## src/rtl/whack_sequencer.sv

```systemverilog
// whack_sequencer
// Game controller for a five-circle whack-a-mole. Picks which circle is lit,
// times each appearance, scores hits on the lit circle and takes a life on a
// wrong press or a timeout. The visible window shrinks as the score grows.
//
// Ports:
//   clk        system clock
//   rst        synchronous active-high reset
//   start      one-cycle pulse, honoured only in IDLE and OVER
//   btn[4:0]   one-cycle press pulses, bit i = circle i
//   active     one-hot lit circle, or 0
//   hit_flash  one-hot circle flashing after a hit, or 0
//   score      hit count, saturating at 255
//   lives      remaining lives
//   game_over  high in OVER
//   busy       high in GAP, SHOW or HIT
module whack_sequencer #(
   parameter int unsigned SHOW_CYCLES  = 50_000_000,
   parameter int unsigned SHOW_MIN     = 15_000_000,
   parameter int unsigned SHOW_STEP    = 2_500_000,
   parameter int unsigned GAP_CYCLES   = 25_000_000,
   parameter int unsigned FLASH_CYCLES = 10_000_000,
   parameter int unsigned LIVES        = 3
) (
   input  logic       clk,
   input  logic       rst,
   input  logic       start,
   input  logic [4:0] btn,
   output logic [4:0] active,
   output logic [4:0] hit_flash,
   output logic [7:0] score,
   output logic [2:0] lives,
   output logic       game_over,
   output logic       busy
);

   typedef enum logic [2:0] {
      S_IDLE, S_GAP, S_SHOW, S_HIT, S_MISS, S_OVER
   } state_t;

   state_t      state;
   logic [31:0] cnt;
   logic [7:0]  lfsr;
   logic [2:0]  prev;

   logic        fb;
   logic [2:0]  r;
   logic [2:0]  idx;
   logic [4:0]  onehot;
   logic [31:0] dec;
   logic [32:0] lim;
   logic [31:0] win;

   assign fb = lfsr[7] ^ lfsr[5] ^ lfsr[4] ^ lfsr[3];

   // Fold 5..7 onto 0..2, then step past the previous circle so the same
   // circle never lights twice in a row.
   always_comb begin
      r   = lfsr[2:0];
      idx = 3'd0;
      if (r > 3'd4) r = r - 3'd5;
      if (r == prev) idx = (r == 3'd4) ? 3'd0 : r + 3'd1;
      else           idx = r;
   end

   assign onehot = 5'b00001 << idx;

   // Clamp is decided on dec + SHOW_MIN (33 bits) so the subtraction below
   // is only ever taken when it cannot underflow past the floor.
   assign dec = 32'(score[7:2]) * SHOW_STEP;
   assign lim = {1'b0, dec} + {1'b0, SHOW_MIN};
   assign win = (lim >= {1'b0, SHOW_CYCLES}) ? SHOW_MIN : SHOW_CYCLES - dec;

   always_ff @(posedge clk) begin
      if (rst) begin
         state     <= S_IDLE;
         cnt       <= '0;
         lfsr      <= 8'hA5;
         prev      <= 3'd0;
         active    <= '0;
         hit_flash <= '0;
         score     <= '0;
         lives     <= 3'(LIVES);
         game_over <= 1'b0;
         busy      <= 1'b0;
      end else begin
         lfsr <= {lfsr[6:0], fb};
         case (state)
            S_IDLE: begin
               if (start) begin
                  state <= S_GAP;
                  cnt   <= GAP_CYCLES;
                  busy  <= 1'b1;
               end
            end
            S_GAP: begin
               if (cnt == 32'd1) begin
                  state  <= S_SHOW;
                  active <= onehot;
                  prev   <= idx;
                  cnt    <= win;
               end else begin
                  cnt <= cnt - 32'd1;
               end
            end
            S_SHOW: begin
               // A press on the lit circle wins over stray bits and timeout.
               if ((btn & active) != 5'd0) begin
                  state     <= S_HIT;
                  score     <= (score == 8'hFF) ? score : score + 8'd1;
                  hit_flash <= active;
                  active    <= '0;
                  cnt       <= FLASH_CYCLES;
               end else if (btn != 5'd0 || cnt == 32'd1) begin
                  state  <= S_MISS;
                  active <= '0;
                  lives  <= lives - 3'd1;
                  busy   <= 1'b0;
               end else begin
                  cnt <= cnt - 32'd1;
               end
            end
            S_HIT: begin
               if (cnt == 32'd1) begin
                  state     <= S_GAP;
                  hit_flash <= '0;
                  cnt       <= GAP_CYCLES;
               end else begin
                  cnt <= cnt - 32'd1;
               end
            end
            S_MISS: begin
               if (lives == 3'd0) begin
                  state     <= S_OVER;
                  game_over <= 1'b1;
               end else begin
                  state <= S_GAP;
                  cnt   <= GAP_CYCLES;
                  busy  <= 1'b1;
               end
            end
            S_OVER: begin
               active <= '0;
               if (start) begin
                  state     <= S_GAP;
                  cnt       <= GAP_CYCLES;
                  score     <= '0;
                  lives     <= 3'(LIVES);
                  game_over <= 1'b0;
                  busy      <= 1'b1;
               end
            end
            default: state <= S_IDLE;
         endcase
      end
   end

endmodule
```

## config.mk

```make
export PLATFORM = asap7
export DESIGN_NAME = whack_sequencer
export DESIGN_NICKNAME = d
export VERILOG_FILES = /design/src/rtl/whack_sequencer.sv
export SDC_FILE = /design/constraint.sdc
export NUM_CORES = 1
export LEC_CHECK = 0
export BUFFER_PORTS_ARGS = -buffer_cell BUFx2_ASAP7_75t_R
export CAP_MARGIN = 25
export CORE_MARGIN = 1
export CORE_UTILIZATION = 35
export CORNER = BC
export CTS_BUF_LIST = BUFx4_ASAP7_75t_R BUFx8_ASAP7_75t_R
export DETAILED_ROUTE_END_ITERATION = 10
export PLACE_DENSITY_LB_ADDON = 0.2
export SETUP_SLACK_MARGIN = 5.0
export SLEW_MARGIN = 10
export SYNTH_ARGS = -nofsm -noshare
export SYNTH_HDL_FRONTEND = slang
export SYNTH_SLANG_ARGS = --single-unit
```

## constraint.sdc

```tcl
# times in ps, capacitances in fF
create_clock -name clk -period 580 [get_ports clk]
set_input_delay 58 -clock clk [delete_from_list [all_inputs] [get_ports clk]]
set_output_delay 58 -clock clk [all_outputs]
set_load 10 [all_outputs]
```

==> impl_metrics.py, run 1 <==
metrics = {
    "min_path": {
        "min-delay-start": "lfsr[6]",
        "hold_path_class": "flop to flop",
        "min_path_cells": 1,
        "min_to": "lfsr[7]",
    },
    "critical_path": {
        "cp_data_required_time_ps": 619,
        "r2r_slack_ps": 143,
        "start_kind": "flop",
        "worstPathArrival_ps": 476,
        "critical_path.top_delay_family": "simple AND/OR/NAND/NOR gates",
        "worstPathMaxFanout": 23,
        "worstReg2RegEnd": "cnt[21]",
        "worstSetupPathType": "flop to flop",
        "max_stage_delay_ps": 84,
        "path_buf_inv": 2,
        "cp_slowest_cell": "DFFHQNx1",
        "crit_chain": "BUFx6f, INVx1, FAx1, OR4x1, OR4x1, NAND2x1, AO21x1, OA211x2, XNOR2x2, OA211x2, OR3x1, AOI21x1",
        "r2r-start": "score[6]",
        "worstSetupEndpointType": "flop",
        "reg2reg_depth": 12,
    },
    "timing": {
        "setup_viol": 0,
        "period_needed_ps": 437,
        "hold_viol_final": 0,
        "finClkSkew_ps": 3.08,
        "grt_setup_unrepaired": "no",
        "slew_violations": 0,
        "fin_crit_sh": 0.753,
        "tightest_slew_ps": 127,
        "fin_setup_tns_ps": 0,
        "slew_headroom": 0.603,
        "max_clock_freq_mhz": 2290,
    },
    "cells_and_area": {
        "n_antenna_cell": 0,
        "fillCellCount": 1346,
        "seqCellArea_um2": 20.1,
        "stdcell_count": 911,
        "syn_to_final_growth_pct": 4.38,
        "final_nets": 800,
        "drive_above_1_share": 0.357,
        "multi_input_area_um2": 65.8,
    },
    "power_and_ir_drop": {
        "ir_drop_v": 0.00368,
        "pwr-share-clk": 0.140,
        "p_leak_nw": 67.7,
        "p_int_mw": 0.527,
        "p_seq_frac": 0.344,
        "p_sw_frac": 0.400,
        "combPwrFrac": 0.516,
        "powerDensity_nw_per_um2": 9030,
        "p_switching_mw": 0.352,
    },
    "status": {
        "status": "completed",
    },
    "floorplanning": {
        "io_pins": 31,
        "rows": 60,
        "die_area_um2": 336,
        "die_y_um": 18.3,
        "start_util": 0.354,
        "die_w_um": 18.3,
        "core_area_um2": 263,
    },
    "synthesis": {
        "synth-main-ff-cell": "DFFHQNx1",
        "ys_seq_area_frac": 0.216,
        "synth_xor_area_frac": 0.114,
        "syn_avg_cell_area_um2": 0.118,
        "yosys.area_share.simple": 0.286,
        "synth_compound_area_frac": 0.287,
        "synth_fa_ha_area_frac": 0.0188,
        "synthesis.nets": 801,
        "synth.distinct_cells": 47,
        "synth_seq_cells": 69,
        "netlist_area_um2": 93.2,
        "synth_warnings": 1,
        "syn_inst": 787,
        "async_flop_share": 0,
        "synth_comb_area_leader": "compound AO/OA/AOI/OAI gates",
    },
    "route": {
        "drtIter0Drc": 137,
        "top_layer": "M5",
        "wl_m4_um": 104,
        "drt-m2-wl_um": 977,
        "drt-vias-per-instance": 7.70,
        "drtAntennaViolNets": 0,
        "wl_um": 2170,
        "wl_per_cell_um": 2.38,
        "drc": 0,
        "m3WireLength_um": 1060,
        "vias": 7011,
        "firstDrtPassIters": 3,
    },
    "global_route": {
        "grt-ovfl-total": 0,
        "grt_pass1_wl_um": 3340,
        "grt_max_degree": 46,
        "grt_pass1_vias": 6134,
        "grtUsageTotal": 0.0765,
    },
    "clock_tree": {
        "cts_resized": 0,
        "cts_tree": "built",
        "htree_levels": 3,
        "clk_pin_slew_worst_paths_ps": 17,
        "numCtsBuffers": 9,
        "root_buffer": "BUFx4",
        "cts_hold_buf": 0,
        "clock_latency_ps": 48,
        "cts_setup_buffers": 0,
        "numClockSinks": 69,
        "clock_path_buffers": 2,
    },
    "flow_run": {
        "maxCapViolations": 0,
    },
    "placement": {
        "place_hpwl_um": 1590,
        "gp_congestion": 0.554,
        "port_buffers": 30,
        "dp.cells": 895,
    },
}
-- cells in the final DEF, fill, tap and decap left out, drive strengths merged, types with 43 or more instances in the layout --
master	n
AND2	45
AND3	47
AO21	63
BUF	55
DFFHQN	69
INV	69
NAND2	48
NOR2	44
OA21	54
OR3	48
XNOR2	43
-- power by group through the flow --
stage | combinational (mW) | sequential (mW) | clock (mW)
4_1_cts | 0.453 | 0.302 | 0.126
3_3_place_gp | 0.452 | 0.309 | 0
5_1_grt | 0.472 | 0.306 | 0.131
6_report | 0.454 | 0.302 | 0.123
2_1_floorplan | 0.434 | 0.289 | 0
3_5_place_dp | 0.452 | 0.309 | 0
-- stage by stage --
stage | utilization | worst slack (ps) | total power [mW] | instance area [µm²] | hold WS [ps]
floorplan | - | 151 | 0.723 | 93.2 | 30.4
global placement | 0.364 | 151 | 0.761 | 95.7 | 30.7
detailed placement | 0.364 | 146 | 0.760 | 95.7 | 30.8
CTS | 0.370 | 147 | 0.882 | 97.3 | 29.0
global route | 0.370 | 131 | 0.908 | 97.3 | 29.9
finish | 0.370 | 143 | 0.879 | 97.3 | 29.0
-- state kept, by name (all words and copies together) (netlist names), 3 cells and up --
signal     cells
active         5
cnt           32
hit_flash      5
lfsr           8
lives          3
prev           3
score          8
state          3
-- per-layer routing --
metal,vias to the layer above,track usage
M7,-,0
M1,2779,-
M5,0,0.0120
M6,0,0
M2,3944,0.196
M4,31,0.0164
M3,257,0.148
-- Yosys cell counts (4+ instances only) --
| cell | instances | area share |
|---|---|---|
| AOI221x1 | 5 | 0.011 |
| OR4x1 | 15 | 0.016 |
| AOI21x1 | 19 | 0.024 |
| XNOR2x2 | 39 | 0.067 |
| OA211x2 | 25 | 0.031 |
| OAI21x1 | 8 | 0.010 |
| AO221x1 | 19 | 0.030 |
| INVx1 | 64 | 0.030 |
| AND5x1 | 4 | 0.0050 |
| NOR2x1 | 42 | 0.039 |
| NAND2x1 | 47 | 0.044 |
| AO21x1 | 63 | 0.059 |
| OA21x2 | 54 | 0.059 |
| OR3x1 | 47 | 0.044 |
| MAJx2 | 4 | 0.0056 |
| AND3x1 | 44 | 0.041 |
| AND2x2 | 42 | 0.039 |
| XNOR2x1 | 4 | 0.0075 |
| AND4x1 | 20 | 0.022 |
| OR2x2 | 13 | 0.012 |
| FAx1 | 6 | 0.013 |
| XOR2x2 | 23 | 0.040 |
| BUFx2 | 47 | 0.037 |
| AOI211x1 | 12 | 0.023 |
| AO32x1 | 9 | 0.011 |
| DFFHQNx1 | 69 | 0.22 |
| OA22x2 | 5 | 0.0078 |
-- how the worst max path moves through the flow --
stage / endpoint / depth (start not counted) / slack, ps / startpoint
final: cnt[21] / 12 / 143 / score[6]
after global routing: cnt[20] / 12 / 131 / score[6]
after floorplan: cnt[21] / 14 / 151 / score[7]
after detailed placement: cnt[21] / 12 / 146 / score[6]
after global placement: cnt[21] / 12 / 151 / score[6]
after CTS: cnt[21] / 12 / 147 / score[6]
-- kinds of logic after synthesis --
kind of cell    after synthesis
compound gates              232
fa+ha+maj                    10
xor+xnor                     66
flops                        69
simple gates                290
buf+inv                     120
-- area by class of cell --
type                            instances  share of cell area
Timing Repair Buffer                   42              0.0345
Sequential cell                        69               0.207
Clock buffer                           13              0.0136
Inverter                               66              0.0300
Tap cell                              120              0.0360
Clock inverter                          3             0.00270
Multi-Input combinational cell        598               0.677
No activity file was read; power rests on OpenSTA's default activity.
==> inputs of run 2 (changes only) <==
ABC_AREA = 1   (was unset)
clock period = 388 ps   (was 580 ps; I/O delays follow)
==> run 2 against run 1 <==
Against the previous run:
- design area grew 6.9%
- via count shrank 1.5%
- core utilization grew 1.2 points
- sequential share of layout area shrank 1.3 points
- global-route usage shrank 0.39 points
- worst setup slack lost 120 ps
- largest power group unchanged
==> impl_metrics.py, run 2 <==
metrics = {
    "floorplanning": {
        "die_w_um": 18.6,
        "die_y_um": 18.6,
        "die_area_um2": 346,
        "start_util": 0.354,
        "rows": 61,
        "core_area_um2": 273,
        "io_pins": 31,
    },
    "placement": {
        "dp_slack_ps": 13.0,
        "placed_area_um2": 102,
        "place_hpwl_um": 1670,
        "gp_congestion": 0.563,
        "port_buffers": 30,
    },
    "critical_path": {
        "worstSetupEndpointType": "flop",
        "path_buf_inv": 2,
        "crit_top_cell": "NAND2x1",
        "cp_slowest_cell": "DFFHQNx1",
        "start_kind": "flop",
        "r2r_slack_ps": 27,
        "max_stage_delay_ps": 55,
        "worstPathArrival_ps": 401,
        "cp_data_required_time_ps": 428,
        "worstPathMaxFanout": 5,
        "crit_chain": "BUFx3, NOR2x1, FAx1, INVx1, OAI21x1, NAND2x1, NAND2x1, AOI21x1, AOI21x1, XOR2x2, NAND2x1, NAND2x2, XNOR2x2, NAND2x1, AOI21x1",
        "worstSetupPathType": "flop to flop",
        "critical_path.top_delay_family": "simple AND/OR/NAND/NOR gates",
    },
    "cells_and_area": {
        "largest_register": "cnt",
        "fin_util": 0.381,
        "largest_reg_flops": 32,
        "syn_to_final_growth_pct": 7.76,
        "finalInstanceArea_um2": 104,
        "n_antenna_cell": 0,
        "reg_top3": "cnt: 32 flops, lfsr: 8 flops, score: 8 flops",
        "final_nets": 896,
        "final_common_cell": "INVx1",
        "drive_above_1_share": 0.308,
        "fillCellCount": 1462,
        "layout_common_cells": "104 x INVx1, 83 x NAND2x1, 73 x NOR2x1",
    },
    "timing": {
        "hold_viol_final": 0,
        "slew_headroom": 0.455,
        "max_clock_freq_mhz": 2770,
        "setup_viol": 0,
        "period_needed_ps": 361,
        "tightest_slew_ps": 174,
        "fin_setup_tns_ps": 0,
        "finClkSkew_ps": 3.04,
        "grt_setup_unrepaired": "no",
        "fin_crit_sh": 0.930,
        "setup_slack_ps": 27.2,
        "slew_violations": 0,
    },
    "synthesis": {
        "synth_area_leader_cell": "DFFHQNx1",
        "synth.cells.most_frequent": "105 x INVx1, 83 x NAND2x1, 73 x NOR2x1",
        "synth_area_leaders": "DFFHQNx1 21%, XOR2x2 10%, AOI21x1 8.1%, NAND2x1 7.5%, NOR2x1 6.6%",
        "synth_seq_cells": 69,
        "synth.distinct_cells": 41,
        "synth_warnings": 1,
        "synthesis.nets": 855,
        "netlist_area_um2": 96.5,
        "synth.top_cell.area_share": 0.208,
        "async_flop_share": 0,
        "synth-main-ff-cell": "DFFHQNx1",
        "ys_seq_area_frac": 0.208,
        "syn_inst": 841,
        "syn_avg_cell_area_um2": 0.115,
        "yosysMostFrequentCell": "INVx1",
    },
    "clock_tree": {
        "numClockSinks": 69,
        "root_buffer": "BUFx4",
        "clock_path_buffers": 2,
        "clock_latency_ps": 48,
        "clk_pin_slew_worst_paths_ps": 18,
        "numCtsBuffers": 9,
        "cts_hold_buf": 0,
        "htree_levels": 3,
        "cts_tree": "built",
    },
    "global_route": {
        "grt_max_degree": 34,
        "grt-ovfl-total": 0,
        "grtUsageTotal": 0.0726,
        "grt_pass1_wl_um": 3210,
        "grt_pass1_vias": 6211,
    },
    "route": {
        "drc": 0,
        "vias": 6908,
        "drt-vias-per-instance": 6.85,
        "firstDrtPassIters": 5,
        "wl_per_cell_um": 2.03,
        "drtAntennaViolNets": 0,
        "drtIter0Drc": 112,
        "wl_um": 2050,
    },
    "power_and_ir_drop": {
        "ir_drop_v": 0.00915,
        "p_leak_nw": 71.8,
        "powerDensity_nw_per_um2": 14600,
        "p_total_mw": 1.52,
    },
    "status": {
        "status": "completed",
    },
    "flow_run": {
        "maxCapViolations": 0,
    },
    "min_path": {
        "hold_path_class": "input pin to flop",
    },
}
-- run 2: changes by cell type in the layout (fill, tap and decap cells not counted), moves of 19 or more --
cell	change
NAND2x1	+36
INVx1	+40
OR3x1	-43
AOI21x1	+48
XNOR2x2	-29
AO221x1	-19
NOR2x1	+31
OAI21x1	+35
XOR2x2	+37
-- run 2: metrics by stage --
| stage | hold slack [ps] | instances |
|---|---|---|
| finish | 21.1 | 1009 |
| global route | 20.1 | 1009 |
| CTS | 19.5 | 1008 |
| detailed placement | 30.9 | 992 |
| global placement | 30.6 | 992 |
| floorplan | 30.4 | 841 |
-- run 2: where the power goes --
part	switching [mW]	leakage [nW]	internal [mW]	total [mW]
sequential	0.0735	11.1	0.382	0.455
clock	0.108	1.28	0.0858	0.193
combinational	0.485	59.4	0.388	0.873
-- run 2: path summary, 6_finish.rpt --
| check | end | start | cells after the start |
|---|---|---|---|
| max | cnt[19] | score[7] | 15 |
| min | game_over | start | 4 |
| max reg2reg | cnt[19] | score[7] | 15 |
| min reg2reg | lfsr[7] | lfsr[6] | 1 |
-- run 2: worst min-delay path, cell delays in order --
cell	delay, ps
BUFx2	12
NAND2x1	12
NAND2x1	11
AOI21x1	7
-- run 2: cell families after synthesis --
family                     after synthesis  share of synthesized area
adders and majority gates                8                     0.0154
AOI/OAI and AO/OA                      238                      0.268
and+or+nand+nor                        320                      0.314
xor gates and xnor gates                72                      0.120
DFF                                     69                      0.208
buffers and inverters                  134                     0.0735
-- run 2: repair_timing --
| action | in CTS | in global routing |
|---|---|---|
| resized for setup | 0 | 1 |
| setup buffers | 0 | 1 |
| setup endpoints to repair | 0 | 1 |
-- run 2: layer usage --
layer	wire (µm)	vias to the layer above	GRT usage	part of all wire
M7	0	-	0	0
M6	0	0	0	0
M5	28	0	0.0120	0.014
M4	101	28	0.0130	0.049
M3	996	216	0.145	0.49
M2	921	3816	0.183	0.45
M1	-	2848	-	-
-- run 2: final cells by class --
type | count | area, µm² | share of cell area
clock buffers | 11 | 1.27 | 0.0122
clock inverters | 5 | 0.408 | 0.00392
inverters | 113 | 5.21 | 0.0500
multi-input cells | 638 | 69.3 | 0.666
flip-flops and latches | 69 | 20.1 | 0.194
well taps | 122 | 3.56 | 0.0342
repair buffers | 51 | 4.14 | 0.0398
==> inputs of run 3 (changes only) <==
CORE_UTILIZATION = 45   (was 35)
PLACE_DENSITY_LB_ADDON = 0.05   (was 0.2)
clock period = 405 ps   (was 388 ps; I/O delays follow)
==> run 3 against run 2 <==
Against the previous run:
- worst hold slack improved by 0.97 ps
- design area decreased by 1.3%
- clock power decreased by 11%
- register-to-register slack improved by 2 ps
- via count increased by 2.5%
- worst setup slack improved by 1.6 ps
- critical path type unchanged
- critical endpoint is now cnt[15]
==> impl_metrics.py, run 3 (synthesis gave the netlist of run 2 again) <==
metrics = {
    "cells_and_area": {
        "final_nets": 890,
        "finalInstanceArea_um2": 103,
        "fillCellCount": 1191,
        "multi_input_area_um2": 69.3,
        "seqCellArea_um2": 20.1,
        "layout_common_cells": "104 x INVx1, 83 x NAND2x1, 73 x NOR2x1",
        "largest_reg_flops": 32,
        "drive_above_1_share": 0.302,
        "largest_register": "cnt",
        "syn_to_final_growth_pct": 6.39,
        "n_antenna_cell": 0,
        "reg_top3": "cnt: 32 flops, lfsr: 8 flops, score: 8 flops",
        "final_common_cell": "INVx1",
    },
    "timing": {
        "slew_headroom": 0.561,
        "grt_setup_unrepaired": "no",
        "tightest_slew_ps": 141,
        "max_clock_freq_mhz": 2660,
        "hold_viol_final": 0,
        "fin_crit_sh": 0.929,
        "setup_slack_ps": 28.8,
        "slew_violations": 0,
        "fin_setup_tns_ps": 0,
        "setup_viol": 0,
        "finClkSkew_ps": 3.65,
        "period_needed_ps": 376,
    },
    "floorplanning": {
        "die_w_um": 16.6,
        "io_pins": 31,
        "die_y_um": 16.6,
        "rows": 53,
        "start_util": 0.463,
        "die_area_um2": 277,
        "core_area_um2": 209,
    },
    "route": {
        "wl_um": 2090,
        "drtIter0Drc": 83,
        "firstDrtPassIters": 4,
        "drc": 0,
        "drt-vias-per-instance": 7.17,
        "drtAntennaViolNets": 0,
        "wl_per_cell_um": 2.12,
        "vias": 7078,
    },
    "global_route": {
        "use_m2": 0.216,
        "grt-ovfl-total": 0,
        "use_m4": 0.0143,
        "grt_max_degree": 34,
        "grtUsageTotal": 0.0918,
        "use_m3": 0.194,
        "busiest_layer": "M2",
        "grt_pass1_vias": 6590,
        "grt_pass1_wl_um": 3310,
    },
    "critical_path": {
        "start_kind": "flop",
        "worstSetupEndpointType": "flop",
        "worstPathArrival_ps": 416,
        "cp_data_required_time_ps": 445,
        "crit_start": "score[7]",
        "worstPathMaxFanout": 6,
        "max_stage_delay_ps": 58,
        "worstSetupPathType": "flop to flop",
        "cp_slowest_cell": "DFFHQNx1",
        "r2r-start": "score[7]",
        "crit_chain": "BUFx3, XNOR2x1, XOR2x2, XOR2x2, FAx1, AND2x2, OAI21x1, OAI21x1, FAx1, INVx1, NAND2x1, NOR2x1, XOR2x2, OAI21x1, AOI21x1",
    },
    "placement": {
        "port_buffers": 30,
        "gp_congestion": 0.591,
        "placed_area_um2": 101,
        "dp_slack_ps": 26.8,
        "place_hpwl_um": 1720,
    },
    "clock_tree": {
        "cts_resized": 0,
        "cts_setup_buffers": 0,
        "clk_pin_slew_worst_paths_ps": 19,
        "htree_levels": 3,
        "numCtsBuffers": 9,
        "cts_tree": "built",
        "root_buffer": "BUFx4",
        "clock_latency_ps": 49,
        "numClockSinks": 69,
        "cts_hold_buf": 0,
        "clock_path_buffers": 2,
    },
    "power_and_ir_drop": {
        "p_leak_nw": 70.5,
        "ir_drop_v": 0.00441,
        "powerDensity_nw_per_um2": 14000,
    },
    "min_path": {
        "min-delay-start": "start",
        "hold_path_class": "input pin to flop",
    },
    "status": {
        "status": "completed",
    },
    "flow_run": {
        "maxCapViolations": 0,
    },
}
run 3: area by class of cell:
| type | count | share of cell area |
|---|---|---|
| Sequential cell | 69 | 0.196 |
| Clock buffer | 10 | 0.00994 |
| Multi-Input combinational cell | 638 | 0.675 |
| Timing Repair Buffer | 45 | 0.0341 |
| Clock inverter | 6 | 0.00454 |
| Inverter | 113 | 0.0505 |
| Tap cell | 106 | 0.0301 |
run 3: final timing paths:
path               endpoint  slack, ps  depth (start not counted)
setup / recovery    cnt[15]         29                         15
hold / removal    game_over         22                          4
setup reg to reg    cnt[15]         29                         15
hold reg to reg     lfsr[7]         31                          1
run 3: power breakdown:
part	internal, mW	switching [mW]	leakage (nW)
Clock	0.0665	0.105	1.09
Sequential	0.366	0.0742	11.0
Combinational	0.364	0.467	58.4
Total	0.796	0.646	70.5
run 3: per-layer routing:
layer | wire length, µm | up-vias
M5 | 39 | 0
M3 | 1080 | 267
M1 | - | 2838
M4 | 102 | 39
M6 | 0 | 0
M2 | 866 | 3934
M7 | 0 | -
run 3: critical path, delay by kind of cell (launching register included):
kind            cells  cell delay (ps)
xor+xnor            4              104
simple gates        3               48
compound gates      4               38
buf+inv             2               47
fa+ha+maj           2               69
flops               1               58
run 3: per-stage QoR:
step	hold WS [ps]	std cells	power [mW]	utilization
after floorplan	30.4	841	1.17	-
after global placement	30.8	971	1.27	0.485
after detailed placement	31.5	971	1.27	0.485
after CTS	20.6	987	1.44	0.492
after global routing	20.3	987	1.49	0.492
final	22.1	987	1.44	0.492
